$ cat src/rtl/escalonador_quantum.sv
// escalonador_quantum
// Round-robin quantum scheduler feeding the CPU program-counter logic.
// It counts retired user instructions. It requests a one-cycle context switch
// when a quantum expires, when a process issues I/O, or when a process ends.
// It keeps the resume PC of every user process in a table. It also presents
// the round-robin successor and that process's resume PC to the OS dispatcher.
//
// Ports
//   clock               system clock, rising edge
//   reset               synchronous, active-low
//   pc                  PC of the instruction presented by the CPU
//   avanca              instruction at pc retires this cycle
//   InstrucaIO          retiring user instruction is IN/OUT
//   fimProcesso         retiring user instruction ends the process
//   carrega/carrega_id  OS registers process carrega_id as active
//   troca_contexto      one-cycle context-switch request
//   pc_processo_trocado resume PC of the interrupted process (registered)
//   processo_atual      id owning pc (0 while in the OS)
//   proximo_processo    round-robin successor (0 if none)
//   pc_proximo          saved PC of the successor, or PC_ESCALONADOR
//   nenhum_ativo        no process is active
module escalonador_quantum #(
   parameter int          QUANTUM        = 8,
   parameter int          NUM_PROC       = 10,
   parameter int          PROC_SPAN      = 300,
   parameter logic [31:0] PC_ESCALONADOR = 32'd73
) (
   input  logic        clock,
   input  logic        reset,
   input  logic [31:0] pc,
   input  logic        avanca,
   input  logic        InstrucaIO,
   input  logic        fimProcesso,
   input  logic        carrega,
   input  logic [3:0]  carrega_id,
   output logic        troca_contexto,
   output logic [31:0] pc_processo_trocado,
   output logic [3:0]  processo_atual,
   output logic [3:0]  proximo_processo,
   output logic [31:0] pc_proximo,
   output logic        nenhum_ativo
);

   localparam int CNT_W = $clog2(QUANTUM + 1);

   typedef enum logic [1:0] {OCIOSO, EXECUTANDO, EXPIRADO, TROCA} estado_t;

   estado_t          estado, proxEstado;
   logic [CNT_W-1:0] cnt;
   logic [3:0]       atual;
   logic [3:0]       ultimo;
   logic [3:0]       idDoPc;
   logic [3:0]       base;
   logic [3:0]       prox;
   logic [NUM_PROC:1] ativo;
   logic [31:0]      pcSalvo [1:NUM_PROC];
   logic             salvaEn;
   logic [31:0]      salvaVal;
   logic             limpaAtivo;
   logic             carregaOk;

   assign carregaOk = carrega && (carrega_id >= 4'd1) && (carrega_id <= 4'(NUM_PROC));

   // floor(pc / PROC_SPAN) as a compare chain; PCs past the last process map to 0
   always_comb begin
      idDoPc = '0;
      for (int i = 1; i <= NUM_PROC; i++)
         if (pc >= 32'(i * PROC_SPAN)) idDoPc = 4'(i);
      if (pc >= 32'((NUM_PROC + 1) * PROC_SPAN)) idDoPc = '0;
   end

   // Next state; event priority is end > I/O > quantum expiry
   always_comb begin
      proxEstado = estado;
      salvaEn    = 1'b0;
      salvaVal   = pc;
      limpaAtivo = 1'b0;
      case (estado)
         OCIOSO:
            if (pc >= 32'(PROC_SPAN)) proxEstado = EXECUTANDO;
         EXECUTANDO:
            if (avanca && fimProcesso) begin
               limpaAtivo = 1'b1;
               proxEstado = TROCA;
            end else if (avanca && InstrucaIO) begin
               // resume after the I/O instruction
               salvaEn    = 1'b1;
               salvaVal   = pc + 32'd1;
               proxEstado = TROCA;
            end else if (avanca && (cnt == CNT_W'(QUANTUM - 1))) begin
               proxEstado = EXPIRADO;
            end else if (pc < 32'(PROC_SPAN)) begin
               proxEstado = OCIOSO;
            end
         EXPIRADO: begin
            // the CPU has already moved pc to the next instruction to run
            salvaEn    = 1'b1;
            proxEstado = TROCA;
         end
         TROCA:
            proxEstado = OCIOSO;
         default:
            proxEstado = OCIOSO;
      endcase
   end

   always_ff @(posedge clock) begin
      if (!reset) begin
         estado              <= OCIOSO;
         cnt                 <= '0;
         atual               <= '0;
         ultimo              <= '0;
         ativo               <= '0;
         pc_processo_trocado <= '0;
      end else begin
         estado <= proxEstado;
         case (estado)
            OCIOSO: begin
               cnt   <= '0;
               atual <= idDoPc;
            end
            EXECUTANDO:
               if (avanca) cnt <= cnt + CNT_W'(1);
            TROCA: begin
               cnt    <= '0;
               ultimo <= atual;
            end
            default: ;
         endcase
         if (salvaEn) pc_processo_trocado <= salvaVal;
         if (carregaOk) ativo[carrega_id] <= 1'b1;
         // placed after the load so a same-cycle end of the same id wins
         if (limpaAtivo && (atual != 4'd0)) ativo[atual] <= 1'b0;
      end
   end

   // Resume-PC table; validity is carried by ativo, so no reset here
   always_ff @(posedge clock) begin
      if (carregaOk) pcSalvo[carrega_id] <= 32'(int'(carrega_id) * PROC_SPAN);
      if (salvaEn && (atual != 4'd0)) pcSalvo[atual] <= salvaVal;
   end

   // Successor scan base+1 .. NUM_PROC, 1 .. base. Iterating downward lets the
   // nearest active id overwrite the farther ones, so base itself is picked
   // only when it is the sole active process.
   always_comb begin
      int cand;
      base = (estado == OCIOSO) ? ultimo : atual;
      prox = '0;
      for (int k = NUM_PROC; k >= 1; k--) begin
         cand = int'(base) + k;
         if (cand > NUM_PROC) cand = cand - NUM_PROC;
         if (ativo[4'(cand)]) prox = 4'(cand);
      end
   end

   assign troca_contexto   = (estado == TROCA);
   assign processo_atual   = (estado == OCIOSO) ? 4'd0 : atual;
   assign proximo_processo = prox;
   assign nenhum_ativo     = ~|ativo;
   assign pc_proximo       = (prox == 4'd0) ? PC_ESCALONADOR : pcSalvo[prox];

endmodule

$ cat config.mk
export PLATFORM = ihp-sg13g2
export DESIGN_NAME = escalonador_quantum
export DESIGN_NICKNAME = d
export VERILOG_FILES = /design/src/rtl/escalonador_quantum.sv
export SDC_FILE = /design/constraint.sdc
export NUM_CORES = 1
export LEC_CHECK = 0
export ABC_AREA = 1
export BUFFER_PORTS_ARGS = -buffer_cell sg13g2_buf_4
export CORE_ASPECT_RATIO = 0.5
export CORE_MARGIN = 20
export CORE_UTILIZATION = 60
export CTS_CLUSTER_SIZE = 6
export DETAILED_ROUTE_END_ITERATION = 8
export PLACE_DENSITY = 0.85
export SETUP_SLACK_MARGIN = 0.2
export SLEW_MARGIN = 20
export SYNTH_ARGS = -nofsm -noshare
export SYNTH_HDL_FRONTEND = slang
export SYNTH_SLANG_ARGS = --single-unit
export TNS_END_PERCENT = 100
$ cat constraint.sdc
create_clock -name clock -period 7.7 [get_ports clock]
set_clock_uncertainty 0.2 [all_clocks]
set_input_delay 0.77 -clock clock [delete_from_list [all_inputs] [get_ports clock]]
set_output_delay 0.77 -clock clock [all_outputs]
set_load 0.02 [all_outputs]
==> flow_summary_export.csv, run 1 <==
group,metric,value,unit
critical_path,end_kind,"output port",
placed_design,routabilityCongestion,0.489,
clock_network,cts.clk_slew.worst_paths,20,ps
global_routing,grt_usage,14.0,%
route,postRouteAntennaNets,0,
layout,nFillCells,2691,
die,initial_core_util,61.4,%
layout,n_antenna_cell,0,
die,die_x,396,um
yosys,synth_commonest_cells,"nand2_1, o21ai_1, dfrbpq_1",
critical_path,critPathLaunch,"estado[0]",
route,drcViolationCount,0,
clock_network,clk_path_buf_depth,3,
critical_path,endpoint,"pc_proximo[28]",
critical_path,ff2ff_setup_slack,3780,ps
layout,final_cells,3269,
clock_network,cts_tree,"built",
critical_path,slowest_stage,"dfrbpq_1",
die,dieArea,86300,um^2
clock_network,cts_root_buffer,"buf_16",
route,num_vias,20713,
layout,regArea,18400,um^2
critical_path,crit_required,6730,ps
power_and_ir_drop,peakVddDrop,0.00669,V
yosys,yosys_warnings,1,
global_routing,grt-ovfl-total,0,
timing,setup_violations,0,
outcome,violations,"fanout limit",
global_routing,grt_max_degree,17,
timing,final-hold-violation-count,0,
layout,multi_input_comb_area,16000,um^2
clock_network,cts_setup_buffers,0,
critical_path,crit_arrival,4540,ps
critical_path,ff2ff_path_depth,21,
yosys,synth.top_cell.area_share,48.5,%
die,die_h,218,um
clock_network,clk_latency,310,ps
clock_network,cts_hold_buf,0,
power_and_ir_drop,powerDensity,133,nW/um^2
hold_path,min_path_type,"register to register",
yosys,ys_seq_area_share,48.5,%
die,io_pins,116,
yosys,yosysMostFrequentCell,"nand2_1",
yosys,synth-seq-cells,376,
yosys,ys_types,35,
layout,area_growth,19.8,%
timing,slew_headroom,63.5,%
yosys,syn_avg_cell_area,14.1,um^2
timing,hold_ws,88.6,ps
timing,drv_fanout,1,
route,dr.pass1.iters,5,
placed_design,dpl.hpwl,69700,um
timing,worstMarginPinSlew,916,ps
outcome,outcome,"finished with violations",
timing,min_period,5510,ps
critical_path,worst-setup-path-type,"register to output port",
route,viasPerCell,6.34,
critical_path,r2r-end,"pcSalvo[10][31]",
timing,fmax,182,MHz
layout,fin_util,73.6,%
clock_network,cts_resized,0,
route,wire_per_inst,28.7,um
yosys,yosysTopAreaCell,"dfrbpq_1",
critical_path,timing.rr.start,"estado[0]",
yosys,synth_area,38000,um^2
layout,drive_gt1_share,7.83,%
clock_network,numCtsBuffers,80,
die,rows,46,
clock_network,clock_sinks,376,
global_routing,grt_pass1_vias,19902,
global_routing,antenna_found_initial,0,
timing,setup_tns,0,ps
placed_design,port_buffers,115,
timing,drv_slew,0,
yosys,yosys-top-cells-area,"dfrbpq_1, o21ai_1, nand2_1, a21oi_1, inv_1",
route,drt_iter0_drc,1495,
die,fp.coreArea,61800,um^2
job,cap_violations,0,
timing,rsz0062_at_grt,"false",
placed_design,place_inst,3187,
power_and_ir_drop,p_leak,1330,nW
timing,timing.final.crit_share,71.5,%
critical_path,startpoint_type,"register",
route,wl,93800,um
die,tap_cells,0,
yosys,syn_inst,2686,
layout,fin_nets,3311,
critical_path,crit_fanout,8,
clock_network,htree_levels,4,
global_routing,grt_pass1_wl,144000,um
yosys,ys.flop_type,"dfrbpq_1",
critical_path,cpPeakStageDelay,250,ps
critical_path,cpMostUsedCell,"buf_1",
-- layout by cell type (no fill, tap or decap), drive strengths merged --
cell    count
a21o       27
nand2b     31
tiehi     376
xnor2      25
nor4       13
nor2      159
o21ai     517
dfrbpq    376
nor2b      40
buf       427
a21oi     188
nand2     646
xor2        2
nand4      15
mux2        1
a221oi     10
nor3       28
inv       231
a22oi      19
and2       16
nand3b     14
nand3     108
-- report_power, final --
| group | internal [W] | switching, W |
|---|---|---|
| clock | 0.00153 | 0.000680 |
| sequential | 0.00275 | 0.0000294 |
| combinational | 0.000351 | 0.000718 |
-- state kept, by name (all words and copies together), names as in the netlist --
signal	cells
cnt	4
estado	2
ativo	10
atual	4
pcSalvo	320
ultimo	4
pc_processo_trocado	32
-- worst min-delay path by stage --
stage / to / start / slack (ps) / depth (start not counted)
global route: pcSalvo[1][30] / pcSalvo[1][30] / 100 / 2
CTS: pcSalvo[1][9] / pcSalvo[1][9] / 90 / 2
detailed placement: pcSalvo[1][18] / pcSalvo[1][18] / 80 / 2
finish: pcSalvo[6][0] / pcSalvo[6][0] / 90 / 2
global placement: pcSalvo[9][26] / pcSalvo[9][26] / 70 / 2
floorplan: pcSalvo[5][31] / pcSalvo[5][31] / 70 / 2
-- layout make-up --
class	count	area share, %
clock inverters	1	0.0159
flip-flops and latches	376	40.5
repair buffers	346	7.35
multi-input cells	1859	35.2
inverters	230	2.88
clock buffers	81	8.07
tie cells	376	5.99
-- critical path, delay by kind of cell, from the launching register on --
kind / cells / cell delay (ps)
AO/OA/AOI/OAI: 10 / 1080
AND/OR/NAND/NOR: 9 / 1010
flip-flops: 1 / 250
buffers and inverters: 10 / 1830
-- routing by layer --
metal / vias up / part of all wire (%) / track usage [%] / wire length (um)
Metal5: - / 0.29 / 0 / 268
Metal1: 9866 / - / - / -
Metal4: 36 / 9.2 / 1.01 / 8590
Metal2: 9554 / 48 / 34.7 / 44900
Metal3: 1257 / 43 / 21.6 / 40000
-- kinds of logic after synthesis --
| kind of cell | after synthesis | share of synthesized area, % |
|---|---|---|
| flip-flops | 376 | 48.5 |
| buffers and inverters | 450 | 9.31 |
| AO/OA/AOI/OAI | 761 | 18.7 |
| multiplexers | 1 | 0.0477 |
| other | 1 | 0.0191 |
| XOR/XNOR | 27 | 1.03 |
| AND/OR/NAND/NOR | 1070 | 22.4 |
-- metrics by stage --
stage	total power, W	instance area [um^2]	worst slack (ps)
final	0.00606	45500	2190
after global placement	0.00381	41800	2810
after global routing	0.00623	45500	1730
after floorplan	0.00350	40700	4210
after detailed placement	0.00383	41800	2660
after CTS	0.00603	45500	2260
(Power assumes the default switching activity.)
==> inputs of run 2 (changes only) <==
Clock period 7.7 ns to 5.5 ns, I/O delays scaled along.
==> flow_summary_export.csv, run 2 (synthesized netlist as in run 1, its figures left out) <==
group,metric,value,unit
die,io_pins,116,
timing,final-hold-violation-count,0,
clock_network,cts.clk_slew.worst_paths,20,ps
clock_network,cts_root_buffer,"buf_16",
layout,n_antenna_cell,0,
timing,slew_headroom,60.9,%
power_and_ir_drop,p_int,0.00649,W
timing,setup_tns,0,ps
die,die_x,396,um
global_routing,grt_usage,13.9,%
clock_network,cts_tree,"built",
layout,fin_nets,3308,
global_routing,grt_pass1_wl,143000,um
die,fp.coreArea,61800,um^2
power_and_ir_drop,power.switching,0.00200,W
route,postRouteAntennaNets,0,
clock_network,numCtsBuffers,80,
critical_path,slowest_stage,"dfrbpq_1",
critical_path,timing.rr.start,"estado[0]",
hold_path,worstHoldStart,"pcSalvo[3][17]",
power_and_ir_drop,p_leak,1320,nW
timing,min_period,4890,ps
power_and_ir_drop,p_clk_share,36.4,%
global_routing,grt_max_degree,17,
layout,reg.largest.list,"pcSalvo: 320 flops, pc_processo_trocado: 32 flops, ativo: 10 flops",
timing,drv_slew,0,
route,viasPerCell,6.33,
hold_path,min_path_type,"register to register",
critical_path,startpoint_type,"register",
critical_path,crit_arrival,4140,ps
route,drcViolationCount,0,
critical_path,ff2ff_setup_slack,1800,ps
die,dieArea,86300,um^2
critical_path,cpMostUsedCell,"nand2_1",
job,cap_violations,0,
power_and_ir_drop,power_frac_comb,17.7,%
critical_path,ff2ff_path_depth,21,
route,num_vias,20662,
timing,drv_fanout,1,
clock_network,cts_hold_buf,0,
timing,timing.final.crit_share,88.9,%
global_routing,grt-ovfl-total,0,
outcome,outcome,"finished with violations",
global_routing,antenna_found_initial,0,
placed_design,dpl.hpwl,69700,um
outcome,violations,"fanout limit",
route,dr.pass1.iters,5,
die,tap_cells,0,
placed_design,routabilityCongestion,0.530,
layout,layout_commonest_cell,"nand2_1",
power_and_ir_drop,peakVddDrop,0.0108,V
hold_path,hold_path_end,"pcSalvo[3][17]",
power_and_ir_drop,seqPwrFrac,45.9,%
clock_network,clock_sinks,376,
die,die_h,218,um
die,initial_core_util,61.4,%
critical_path,crit_required,4750,ps
critical_path,r2r-end,"pcSalvo[4][31]",
placed_design,port_buffers,115,
power_and_ir_drop,powerDensity,186,nW/um^2
timing,rsz0062_at_grt,"false",
global_routing,grt_pass1_vias,19809,
power_and_ir_drop,power,0.00849,W
critical_path,cpPeakStageDelay,240,ps
timing,setup_violations,0,
critical_path,worst-setup-path-type,"register to output port",
power_and_ir_drop,switching_share,23.5,%
timing,worstMarginPinSlew,980,ps
route,drt_iter0_drc,1403,
timing,fmax,205,MHz
clock_network,clk_latency,310,ps
layout,area_growth,19.8,%
hold_path,hold_depth,2,
layout,top_register,"pcSalvo",
clock_network,clk_path_buf_depth,3,
clock_network,htree_levels,4,
critical_path,crit_fanout,8,
layout,drive_gt1_share,8.02,%
layout,layout_common_cells,"nand2_1, o21ai_1, dfrbpq_1, tiehi, buf_1",
die,rows,46,
layout,largest_register_ffs,320,
route,wl,93400,um
critical_path,end_kind,"output port",
route,wire_per_inst,28.6,um
-- run 2: cell type report --
type,instances,area (um^2)
fill,2713,16300
tie,376,2730
clock buffer,81,3670
multi-input combinational,1859,16100
clock inverter,1,7.26
timing repair buffer,343,3330
sequential,376,18400
inverter,230,1310
-- run 2: critical path, delay by kind of cell, from the launching register on --
| family | cells | cell delay [ps] |
|---|---|---|
| and+or+nand+nor | 17 | 1760 |
| buffers and inverters | 10 | 1510 |
| DFF | 1 | 240 |
| xor gates and xnor gates | 1 | 220 |
| AOI/OAI and AO/OA | 2 | 80 |
-- run 2: power groups by stage --
stage | logic, W | registers, W | clock network [W]
after floorplan | 0.000988 | 0.00391 | 0
after detailed placement | 0.00144 | 0.00392 | 0
after CTS | 0.00146 | 0.00389 | 0.00308
final | 0.00150 | 0.00390 | 0.00309
after global routing | 0.00164 | 0.00390 | 0.00318
after global placement | 0.00142 | 0.00392 | 0
-- run 2: layer usage --
metal	up-vias	routed length (um)	global-route usage (%)	share of wire, %
Metal1	9847	-	-	-
Metal2	9558	45600	34.6	49
Metal3	1243	39800	21.6	43
Metal4	14	7850	0.672	8.4
Metal5	-	156	0	0.17
-- run 2: how the worst max path moves through the flow --
stage                    from        endpoint  depth (start not counted)
floorplan           estado[1]  pc_proximo[28]                         36
global placement    estado[0]  pc_proximo[25]                         28
detailed placement  estado[0]   pc_proximo[5]                         30
CTS                 estado[0]  pc_proximo[22]                         28
global route        estado[0]  pc_proximo[20]                         28
finish              estado[0]  pc_proximo[11]                         30
-- run 2: metrics by stage --
stage | instances | hold slack (ps) | cell area (um^2) | utilization [%] | worst slack, ps
CTS | 3263 | 87.1 | 45500 | 73.5 | 489
finish | 3266 | 85.3 | 45500 | 73.6 | 612
floorplan | 3061 | 65.5 | 40700 | - | 2230
detailed placement | 3181 | 80.1 | 41800 | 67.6 | 921
global placement | 3181 | 74.3 | 41800 | 67.6 | 1030
global route | 3266 | 96.3 | 45500 | 73.6 | 221
-- run 2: timing repair --
action,in CTS,in global routing
setup buffers,0,3
setup endpoints to repair,0,29
resized for setup,0,4
==> inputs of run 3 (changes only) <==
==> constraint.sdc (replaced) <==
create_clock -name clock -period 5.5 [get_ports clock]
set_clock_uncertainty 0.2 [all_clocks]
set_input_delay 0 -clock clock [delete_from_list [all_inputs] [get_ports clock]]
set_output_delay 0 -clock clock [all_outputs]
set_load 0.02 [all_outputs]
==> flow_summary_export.csv, run 3 (synthesized netlist as in run 1, its figures left out) <==
group,metric,value,unit
outcome,outcome,"finished with violations",
outcome,violations,"fanout limit",
critical_path,crit_buf_inv,7,
critical_path,startpoint_type,"register",
layout,drive_gt1_share,7.70,%
timing,worstMarginPinSlew,814,ps
hold_path,worstHoldStart,"reset",
timing,drv_slew,0,
die,dieArea,86300,um^2
clock_network,cts.clk_slew.worst_paths,20,ps
power_and_ir_drop,p_clk_share,36.3,%
placed_design,placed_area,41800,um^2
clock_network,clock_sinks,376,
layout,reg.largest.list,"pcSalvo: 320 flops, pc_processo_trocado: 32 flops, ativo: 10 flops",
critical_path,cpPeakStageDelay,310,ps
power_and_ir_drop,p_leak,1310,nW
layout,area_growth,22.4,%
power_and_ir_drop,powerDensity,183,nW/um^2
power_and_ir_drop,peakVddDrop,0.00893,V
layout,top_register,"pcSalvo",
global_routing,grt_pass1_vias,20286,
clock_network,cts_resized,0,
critical_path,path_delay_family,"simple AND/OR/NAND/NOR gates",
layout,n_antenna_cell,0,
global_routing,grt_pass1_wl,148000,um
critical_path,timing.rr.start,"estado[0]",
timing,drv_fanout,1,
timing,hold_ws,45.5,ps
clock_network,clk_path_buf_depth,3,
die,tap_cells,0,
timing,setup_violations,0,
critical_path,end_kind,"output port",
placed_design,port_buffers,115,
job,cap_violations,0,
timing,fmax,213,MHz
route,wl,97700,um
placed_design,routabilityCongestion,0.493,
critical_path,slowest_stage,"nand2_1",
clock_network,cts_tree,"built",
route,postRouteAntennaNets,0,
die,fp.coreArea,61800,um^2
critical_path,ff2ff_setup_slack,1430,ps
layout,fin_area,46500,um^2
route,num_vias,21489,
critical_path,crit_required,5300,ps
power_and_ir_drop,seqPwrFrac,45.7,%
timing,timing.final.crit_share,85.4,%
layout,layout_commonest_cell,"nand2_1",
layout,largest_register_ffs,320,
die,io_pins,116,
power_and_ir_drop,p_int,0.00650,W
die,rows,46,
route,wire_per_inst,29.4,um
critical_path,cpMostUsedCell,"nand2_1",
clock_network,clk_latency,310,ps
critical_path,crit_fanout,8,
critical_path,crit_arrival,4500,ps
global_routing,grt-ovfl-total,0,
global_routing,antenna_found_initial,1,
critical_path,critPathLaunch,"estado[0]",
timing,final-hold-violation-count,0,
timing,setup_tns,0,ps
die,die_h,218,um
power_and_ir_drop,switching_share,23.8,%
global_routing,grt_max_degree,17,
placed_design,dpl.hpwl,69100,um
power_and_ir_drop,power.switching,0.00203,W
timing,rsz0062_at_grt,"false",
timing,fin_ws,803,ps
route,dr.pass1.iters,5,
layout,layout_common_cells,"nand2_1, o21ai_1, dfrbpq_1, tiehi, buf_1",
clock_network,htree_levels,4,
route,drt_iter0_drc,1812,
route,drcViolationCount,0,
power_and_ir_drop,power_frac_comb,18.0,%
die,die_x,396,um
timing,min_period,4700,ps
layout,fin_nets,3368,
critical_path,worst-setup-path-type,"register to output port",
clock_network,numCtsBuffers,80,
hold_path,min_path_type,"primary input to register",
timing,slew_headroom,67.5,%
global_routing,grt_usage,14.5,%
die,initial_core_util,61.4,%
placed_design,place_ws,1160,ps
route,viasPerCell,6.46,
clock_network,cts_root_buffer,"buf_16",
-- run 3: cell types whose count changed in the layout (fill, tap and decap cells not counted), sizes merged --
cell,delta
dlygate4sd3,+65
buf,-5
-- run 3: layout make-up --
class                      count  area [um^2]
clock buffer                  81         3670
clock inverter                 1         7.26
fill                        2534        15300
inverter                     230         1310
multi-input combinational   1859        16000
sequential                   376        18400
tie                          376         2730
timing repair buffer         403         4350
-- run 3: through the flow --
stage	power, W	util [%]	std cells
3_5_place_dp	0.00537	67.6	3179
6_report	0.00853	75.2	3326
3_3_place_gp	0.00534	67.6	3179
4_1_cts	0.00847	75.2	3326
5_1_grt	0.00877	75.2	3326
2_1_floorplan	0.00490	-	3061
-- run 3: what timing repair did --
action | 4_1_cts | 5_1_grt
hold buffers | 65 | 0
hold endpoints to repair | 144 | 0
setup buffers | 0 | 0
-- run 3: power groups by stage --
| stage | Sequential (W) | Combinational (W) | Clock (W) |
|---|---|---|---|
| floorplan | 0.00391 | 0.000988 | 0 |
| global route | 0.00390 | 0.00167 | 0.00319 |
| detailed placement | 0.00392 | 0.00145 | 0 |
| CTS | 0.00389 | 0.00150 | 0.00308 |
| finish | 0.00390 | 0.00153 | 0.00310 |
| global placement | 0.00392 | 0.00143 | 0 |
-- run 3: worst register-to-register path, delay by kind of cell, from the launching register on --
family | cells | stage delay, ps
flops | 1 | 270
buf+inv | 8 | 1270
simple gates | 11 | 1990
compound gates | 2 | 220
-- run 3: routing by layer --
metal | GRT usage, % | wire, um
Metal3 | 21.5 | 40200
Metal2 | 36.1 | 45600
Metal5 | 0.119 | 456
Metal4 | 1.94 | 11400
-- run 3: worst paths after layout --
path,to,cells after the start
worst max-delay path,pc_proximo[4],32
worst min-delay path,ultimo[2],4
worst max register to register,pcSalvo[7][29],21
worst min register to register,ultimo[2],2
